--- src/rtl/fft_half_merge_serializer.sv ---
// Buffers one frame of lo/hi butterfly pairs and replays it as a natural-order bin stream.
// Fill and drain alternate; input and output are never active in the same cycle.
module fft_half_merge_serializer #(
    parameter int SIZE_BUFFER   = 1,
    parameter int SIZE_OUT_DATA = 16
) (
    input  logic                     clk,
    input  logic                     reset,
    input  logic                     in_valid,
    output logic                     in_ready,
    input  logic [SIZE_OUT_DATA-1:0] in_lo_i,
    input  logic [SIZE_OUT_DATA-1:0] in_lo_q,
    input  logic [SIZE_OUT_DATA-1:0] in_hi_i,
    input  logic [SIZE_OUT_DATA-1:0] in_hi_q,
    output logic                     out_valid,
    input  logic                     out_ready,
    output logic [SIZE_OUT_DATA-1:0] out_i,
    output logic [SIZE_OUT_DATA-1:0] out_q,
    output logic [SIZE_BUFFER-1:0]   out_index,
    output logic                     out_last,
    output logic                     frame_done
);

    localparam int NFFT = 1 << SIZE_BUFFER;
    localparam logic [SIZE_BUFFER-1:0] WR_LAST = SIZE_BUFFER'(NFFT / 2 - 1);
    localparam logic [SIZE_BUFFER-1:0] HI_BASE = SIZE_BUFFER'(NFFT / 2);
    localparam logic [SIZE_BUFFER-1:0] RD_LAST = SIZE_BUFFER'(NFFT - 1);

    localparam logic [0:0] ST_FILL  = 1'b0;
    localparam logic [0:0] ST_DRAIN = 1'b1;

    logic [0:0]                   state;
    logic [SIZE_BUFFER-1:0]       wr;
    logic [SIZE_BUFFER-1:0]       rd;
    logic [2*SIZE_OUT_DATA-1:0]   mem [NFFT];
    logic [2*SIZE_OUT_DATA-1:0]   rd_word;
    logic                         accept;
    logic                         xfer;

    assign in_ready  = (state == ST_FILL);
    assign out_valid = (state == ST_DRAIN);
    assign accept    = in_valid & in_ready;
    assign xfer      = out_valid & out_ready;

    always_ff @(posedge clk) begin
        if (reset) begin
            state      <= ST_FILL;
            wr         <= '0;
            rd         <= '0;
            frame_done <= 1'b0;
        end else begin
            frame_done <= 1'b0;
            if (accept) begin
                if (wr == WR_LAST) begin
                    wr    <= '0;
                    state <= ST_DRAIN;
                end else begin
                    wr <= wr + SIZE_BUFFER'(1);
                end
            end
            if (xfer) begin
                if (rd == RD_LAST) begin
                    rd         <= '0;
                    state      <= ST_FILL;
                    frame_done <= 1'b1;
                end else begin
                    rd <= rd + SIZE_BUFFER'(1);
                end
            end
        end
    end

    // Storage is deliberately not reset; every entry is rewritten before it is read.
    // wr stays below NFFT/2, so OR-ing in the half offset equals wr + NFFT/2.
    always_ff @(posedge clk) begin
        if (accept) begin
            mem[wr]           <= {in_lo_i, in_lo_q};
            mem[wr | HI_BASE] <= {in_hi_i, in_hi_q};
        end
    end

    assign rd_word   = mem[rd];
    assign out_i     = rd_word[2*SIZE_OUT_DATA-1:SIZE_OUT_DATA];
    assign out_q     = rd_word[SIZE_OUT_DATA-1:0];
    assign out_index = rd;
    assign out_last  = (state == ST_DRAIN) && (rd == RD_LAST);

endmodule

--- config.mk ---
export PLATFORM = ihp-sg13g2
export DESIGN_NAME = fft_half_merge_serializer
export DESIGN_NICKNAME = d
export VERILOG_FILES = /design/src/rtl/fft_half_merge_serializer.sv
export SDC_FILE = /design/constraint.sdc
export NUM_CORES = 1
export LEC_CHECK = 0
export BUFFER_PORTS_ARGS = -buffer_cell sg13g2_buf_2
export CAP_MARGIN = 40
export CORE_ASPECT_RATIO = 0.5
export CORE_MARGIN = 22
export CORE_UTILIZATION = 50
export DETAILED_ROUTE_END_ITERATION = 12
export PLACE_DENSITY = 0.79
export SLEW_MARGIN = 20
export SYNTH_ARGS = -nofsm -noshare
export SYNTH_HDL_FRONTEND = slang
export SYNTH_SLANG_ARGS = --single-unit
--- constraint.sdc ---
create_clock -name clk -period 1.1 [get_ports clk]
set_input_delay 0.22 -clock clk [delete_from_list [all_inputs] [get_ports clk]]
set_output_delay 0.22 -clock clk [all_outputs]
set_load 0.02 [all_outputs]
==> metrics.yaml, run 1 <==
drcViolationCount: 0
finalMaxSlewViolations: 0
critPathLaunchType: "flip-flop"
internal_power_w: 0.006514
p_sw_frac: 0.1760
cp.required_ns: 0.88
multi_input_area_um2: 1865
first_pass_iters: 4
stdcell_area_um2: 7780
yosysSeqAreaShare: 0.5982
cp-end-kind: "primary output"
drt_wl_total_mm: 10.22
violations: "fanout limit, setup timing"
regArea_um2: 3333
avgRoutedWirePerCell_um: 25.54
ir_drop_v: 0.009092
syn_area_um2: 5568
arrival_ns: 0.93
antenna_cells: 0
nets: 458
crit_type: "reg2out"
synth_cell_type_count: 13
grt_antenna_before_repair: 0
cts_tree: "built"
power_frac_seq: 0.488
cts_root_buffer: "buf_8"
p_leak_nw: 256.0
max_freq_ghz: 0.8698
metal2_length_mm: 6.223
status: "finished, violations left"
port_buffers: 104
grt_pass1_vias: 2173
grt_max_degree: 17
cts-buffers-inserted: 17
skew_ns: 0.004051
overflow: 0
h-tree-depth: 4
route.metal3.wl_mm: 3.949
wl_metal4_um: 42
cp_max_fo: 8
cts_buffer_depth: 2
clock_power_share: 0.389
pwr_density_cell_nw_per_um2: 1016
rsz0062_at_grt: "yes"
synth-seq-cells: 68
synthCells: 188
worstMarginPinSlew_ns: 0.2186
power_w: 0.007906
dp_hpwl_mm: 8.143
grt_pass1_wl_mm: 15.42
die_h_um: 118.6
min_period_ns: 1.150
syn2layout_area_growth_pct: 39.72
r2r-start: "out_valid"
cts_hold_buffers: 0
grt.total_usage: 0.06206
syn_area_per_cell_um2: 29.62
hold-worst-slack_ns: 0.07804
routabilityCongestion: 0.5283
maxCapViolations: 0
hold_violations: 0
min_period_over_period: 1.045
fp-row-count: 19
viasPerCell: 4.643
die_area_um2: 22920
hold_path.class: "in2reg"
cts_num_sinks: 68
boundaryPins: 105
die_w_um: 193.2
antenna_left: 0
place_inst: 365
nWellTaps: 0
drv_fanout: 1
highest_layer: "Metal4"
setup_ws_ns: -0.04975
fin_cells: 400
path_clk_slew_ns: 0.03
drive_gt1_frac: 0.3475
yosys_warnings: 1
pwr-share-comb: 0.122
core_area_um2: 10690
filler_cell_count: 435
min_from: "reset"
clkLatencyLatePin_ns: 0.29
p_sw_w: 0.001392
slew-limit-headroom: 0.9128
routed-via-count: 1857
first_iter_violations: 43
setup_viol: 32
postPlaceCellArea_um2: 6828
initial_core_util: 0.5211
cells in the mapped netlist (all sizes together):
cell	number	area share
a221oi	1	0.0026
and2	2	0.0033
buf	11	0.064
dfrbpq	68	0.60
inv	2	0.0020
mux2	98	0.32
nand2	1	0.0013
nand2b	1	0.0026
nor2	1	0.0013
nor2b	2	0.0033
tiehi	1	0.0013
cell usage in the layout (no fill, tap or decap):
master	instances
buf_2	106
mux2_1	94
tiehi	68
dfrbpq_1	67
buf_16	17
inv_1	14
buf_1	11
buf_8	6
mux2_2	4
buf_4	4
and2_1	2
nor2b_1	2
nand2b_2	1
nor2_1	1
nand2_1	1
a221oi_1	1
dfrbpq_2	1
critical path, stage by stage, from the launching register on:
cell      delay, ns
dfrbpq_2       0.21
buf_8          0.09
buf_16         0.07
mux2_1         0.17
buf_8          0.09
cell families after synthesis:
| logic type | count (synthesis) | synth area share |
|---|---|---|
| multiplexers | 98 | 0.3206 |
| AO/OA/AOI/OAI | 1 | 0.002607 |
| AND/OR/NAND/NOR | 7 | 0.01173 |
| buffers and inverters | 13 | 0.06549 |
| flip-flops | 68 | 0.5982 |
| other | 1 | 0.001303 |
stage by stage:
step           utilization  setup WS [ns]  TNS (ns)
4_1_cts             0.7243       -0.07533    -1.915
3_3_place_gp        0.6389         0.1237         0
2_1_floorplan            -         0.2638         0
6_report            0.7280       -0.04975    -1.106
5_1_grt             0.7280        -0.1060    -2.873
3_5_place_dp        0.6389        0.09838         0
flip-flops by register name, summed over array words and instances (netlist names), named ones only:
signal / count
mem: 64
out_valid: 1
frame_done: 1
out_index: 1
power groups by stage:
stage	clock network, W	logic, W	registers, W
after floorplan	0	0.000666	0.00384
after global placement	0	0.000903	0.00387
after detailed placement	0	0.000921	0.00389
after CTS	0.00313	0.000964	0.00387
after global routing	0.00323	0.00104	0.00389
final	0.00308	0.000967	0.00386
cell type report:
class / count / share of cell area
inverter: 2 / 0.001399
timing repair buffer: 127 / 0.1623
sequential: 68 / 0.4284
tie: 68 / 0.06343
clock buffer: 17 / 0.09632
multi-input combinational: 106 / 0.2397
clock inverter: 12 / 0.008396
worst paths after layout:
check / slack (ns) / depth (start not counted) / to
max: -0.05 / 4 / out_i[0]
min: 0.08 / 2 / out_valid
max reg2reg: 0.13 / 4 / mem[0][15]
min reg2reg: 0.31 / 1 / mem[0][3]
routing by layer:
layer	GRT usage	vias to the layer above
Metal1	-	1073
Metal4	0	0
Metal5	0	-
Metal3	0.08863	6
Metal2	0.1694	778
repair_timing:
| action | in CTS | in global routing |
|---|---|---|
| setup buffers | 5 | 1 |
| endpoints found under the setup margin | 32 | 32 |
| gates resized for setup | 5 | 4 |
| cloned | 0 | 0 |
No activity file was read; power rests on OpenSTA's default activity.
==> run 2: changes to the inputs <==
--- a/config.mk
+++ b/config.mk
@@ -5,14 +5,14 @@
 export SDC_FILE = /design/constraint.sdc
 export NUM_CORES = 1
 export LEC_CHECK = 0
+export ABC_AREA = 1
 export BUFFER_PORTS_ARGS = -buffer_cell sg13g2_buf_2
 export CAP_MARGIN = 40
 export CORE_ASPECT_RATIO = 0.5
 export CORE_MARGIN = 22
 export CORE_UTILIZATION = 50
 export DETAILED_ROUTE_END_ITERATION = 12
-export PLACE_DENSITY = 0.79
-export SLEW_MARGIN = 20
+export PLACE_DENSITY = 0.78
 export SYNTH_ARGS = -nofsm -noshare
 export SYNTH_HDL_FRONTEND = slang
 export SYNTH_SLANG_ARGS = --single-unit
==> run 2 against run 1 <==
  * The flow still finishes with violations (fanout limit, setup timing)
  * Critical path depth did not move
  * Sequential power fell by 1%
  * Clock skew fell by 0.0014 ns
  * Area after synthesis rose by 8.0%
  * First-iteration DRC count rose by 49%
  * Hold slack got worse by 0.026 ns
  * Non-clock buffer count rose by 14
  * Critical endpoint unchanged
  * Largest cell class unchanged
==> metrics.yaml, run 2 <==
status: "finished, violations left"
violations: "fanout limit, setup timing"
clkLatencyLatePin_ns: 0.29
synth_top_cell_by_area: "dfrbpq_1"
initial_core_util: 0.5146
synth_cell_type_count: 15
overflow: 0
avgRoutedWirePerCell_um: 19.81
syn2layout_area_growth_pct: 36.36
final_common_cell: "buf_2"
routed-via-count: 2390
die_area_um2: 24200
grt_pass1_wl_mm: 16.44
boundaryPins: 105
worstMarginPinSlew_ns: 0.1665
critPathLaunchType: "flip-flop"
synthCells: 325
syn_area_um2: 6013
antenna_cells: 0
ir_drop_v: 0.02040
nWellTaps: 0
first_pass_iters: 4
die_h_um: 121.5
final_cell_mix: "buf_2, inv_1, tiehi"
nets: 602
cp_max_fo: 7
die_w_um: 199.1
postPlaceCellArea_um2: 7169
fp-row-count: 20
cts_root_buffer: "buf_8"
h-tree-depth: 4
cp-end-kind: "primary output"
multi_input_area_um2: 1720
hold_violations: 0
cts_num_sinks: 68
arrival_ns: 0.92
netlist.area_leader.share: 0.5540
setup_viol: 32
power_w: 0.007794
syn_area_per_cell_um2: 18.50
grt_max_degree: 17
path_clk_slew_ns: 0.03
hold_path.class: "in2reg"
cts_hold_buffers: 0
slew-limit-headroom: 0.9336
skew_ns: 0.002637
regArea_um2: 3333
yosys_warnings: 1
cp.required_ns: 0.88
synth_common_cells: "dfrbpq_1, nand2_1, inv_1, o21ai_1, mux2_1"
grt_antenna_before_repair: 0
cts-buffers-inserted: 17
hold-worst-slack_ns: 0.05196
drive_gt1_frac: 0.2574
p_leak_nw: 287.2
synthFlopType: "dfrbpq_1"
viasPerCell: 4.393
finalMaxSlewViolations: 0
crit_type: "reg2out"
min_period_ns: 1.138
antenna_left: 0
drcViolationCount: 0
cts_buffer_depth: 2
synthTopCellsByArea: "dfrbpq_1, o21ai_1, mux2_1"
dp_hpwl_mm: 8.613
grt.total_usage: 0.06178
pwr_density_cell_nw_per_um2: 950.6
maxCapViolations: 0
stdcell_area_um2: 8199
yosysSeqAreaShare: 0.5540
largest_reg_flops: 64
drt_wl_total_mm: 10.78
filler_cell_count: 539
max_freq_ghz: 0.8786
first_iter_violations: 64
core_area_um2: 11680
yosysMostFrequentCell: "dfrbpq_1"
setup_ws_ns: -0.03816
synth-seq-cells: 68
rsz0062_at_grt: "yes"
cts_tree: "built"
port_buffers: 104
routabilityCongestion: 0.5073
drv_fanout: 1
grt_pass1_vias: 2567
min_period_over_period: 1.035
regMostFlops: "mem"
run 2: layout make-up:
class | count | area share
clock buffer | 17 | 0.09139
clock inverter | 12 | 0.007966
inverter | 67 | 0.04514
multi-input combinational | 171 | 0.2098
sequential | 68 | 0.4065
tie | 68 | 0.06019
timing repair buffer | 141 | 0.1790
run 2: what timing repair did:
action,4_1_cts,5_1_grt
hold endpoints to repair,0,0
pin swaps,0,0
setup endpoints to repair,32,32
resized for setup,9,8
setup buffers,3,2
run 2: critical path, stage by stage, from the launching register on:
cell and delay, ns:
dfrbpq_2 0.20, buf_8 0.09, buf_2 0.08, mux2_1 0.17, buf_8 0.09
run 2: path summary, 6_finish.rpt:
check,slack (ns),start,depth (start not counted),to
max,-0.04,flip-flop,4,out_i[0]
min,0.05,reset,2,frame_done
max reg2reg,0.17,out_valid,6,mem[1][24]
min reg2reg,0.29,mem[1][26],2,mem[1][26]
run 2: stage by stage:
step | TNS (ns) | util | cells | setup slack, ns
3_3_place_gp | 0 | 0.6135 | 510 | 0.1740
5_1_grt | -2.794 | 0.7017 | 544 | -0.1039
3_5_place_dp | 0 | 0.6135 | 510 | 0.1430
6_report | -0.8265 | 0.7017 | 544 | -0.03816
2_1_floorplan | 0 | - | 392 | 0.3020
4_1_cts | -1.645 | 0.6927 | 542 | -0.06447
run 2: logic make-up after synthesis:
group           after synthesis  share of synthesized area
other cells                   1                   0.001207
buf+inv                      85                     0.1587
simple gates                 74                    0.09143
compound gates               65                    0.09807
mux                          32                    0.09656
flops                        68                     0.5540
run 2: per-layer routing:
metal,vias to the layer above,wire length [um],global-route usage
Metal1,1424,-,-
Metal2,950,6839,0.1764
Metal5,-,0,0
Metal4,0,59,0
Metal3,16,3876,0.08374
run 2: power breakdown:
part / switching (W) / total (W) / internal, W
Clock: 0.000868 / 0.00307 / 0.00220
Sequential: 0.000108 / 0.00382 / 0.00371
Combinational: 0.000435 / 0.000904 / 0.000469
Total: 0.00141 / 0.00779 / 0.00638
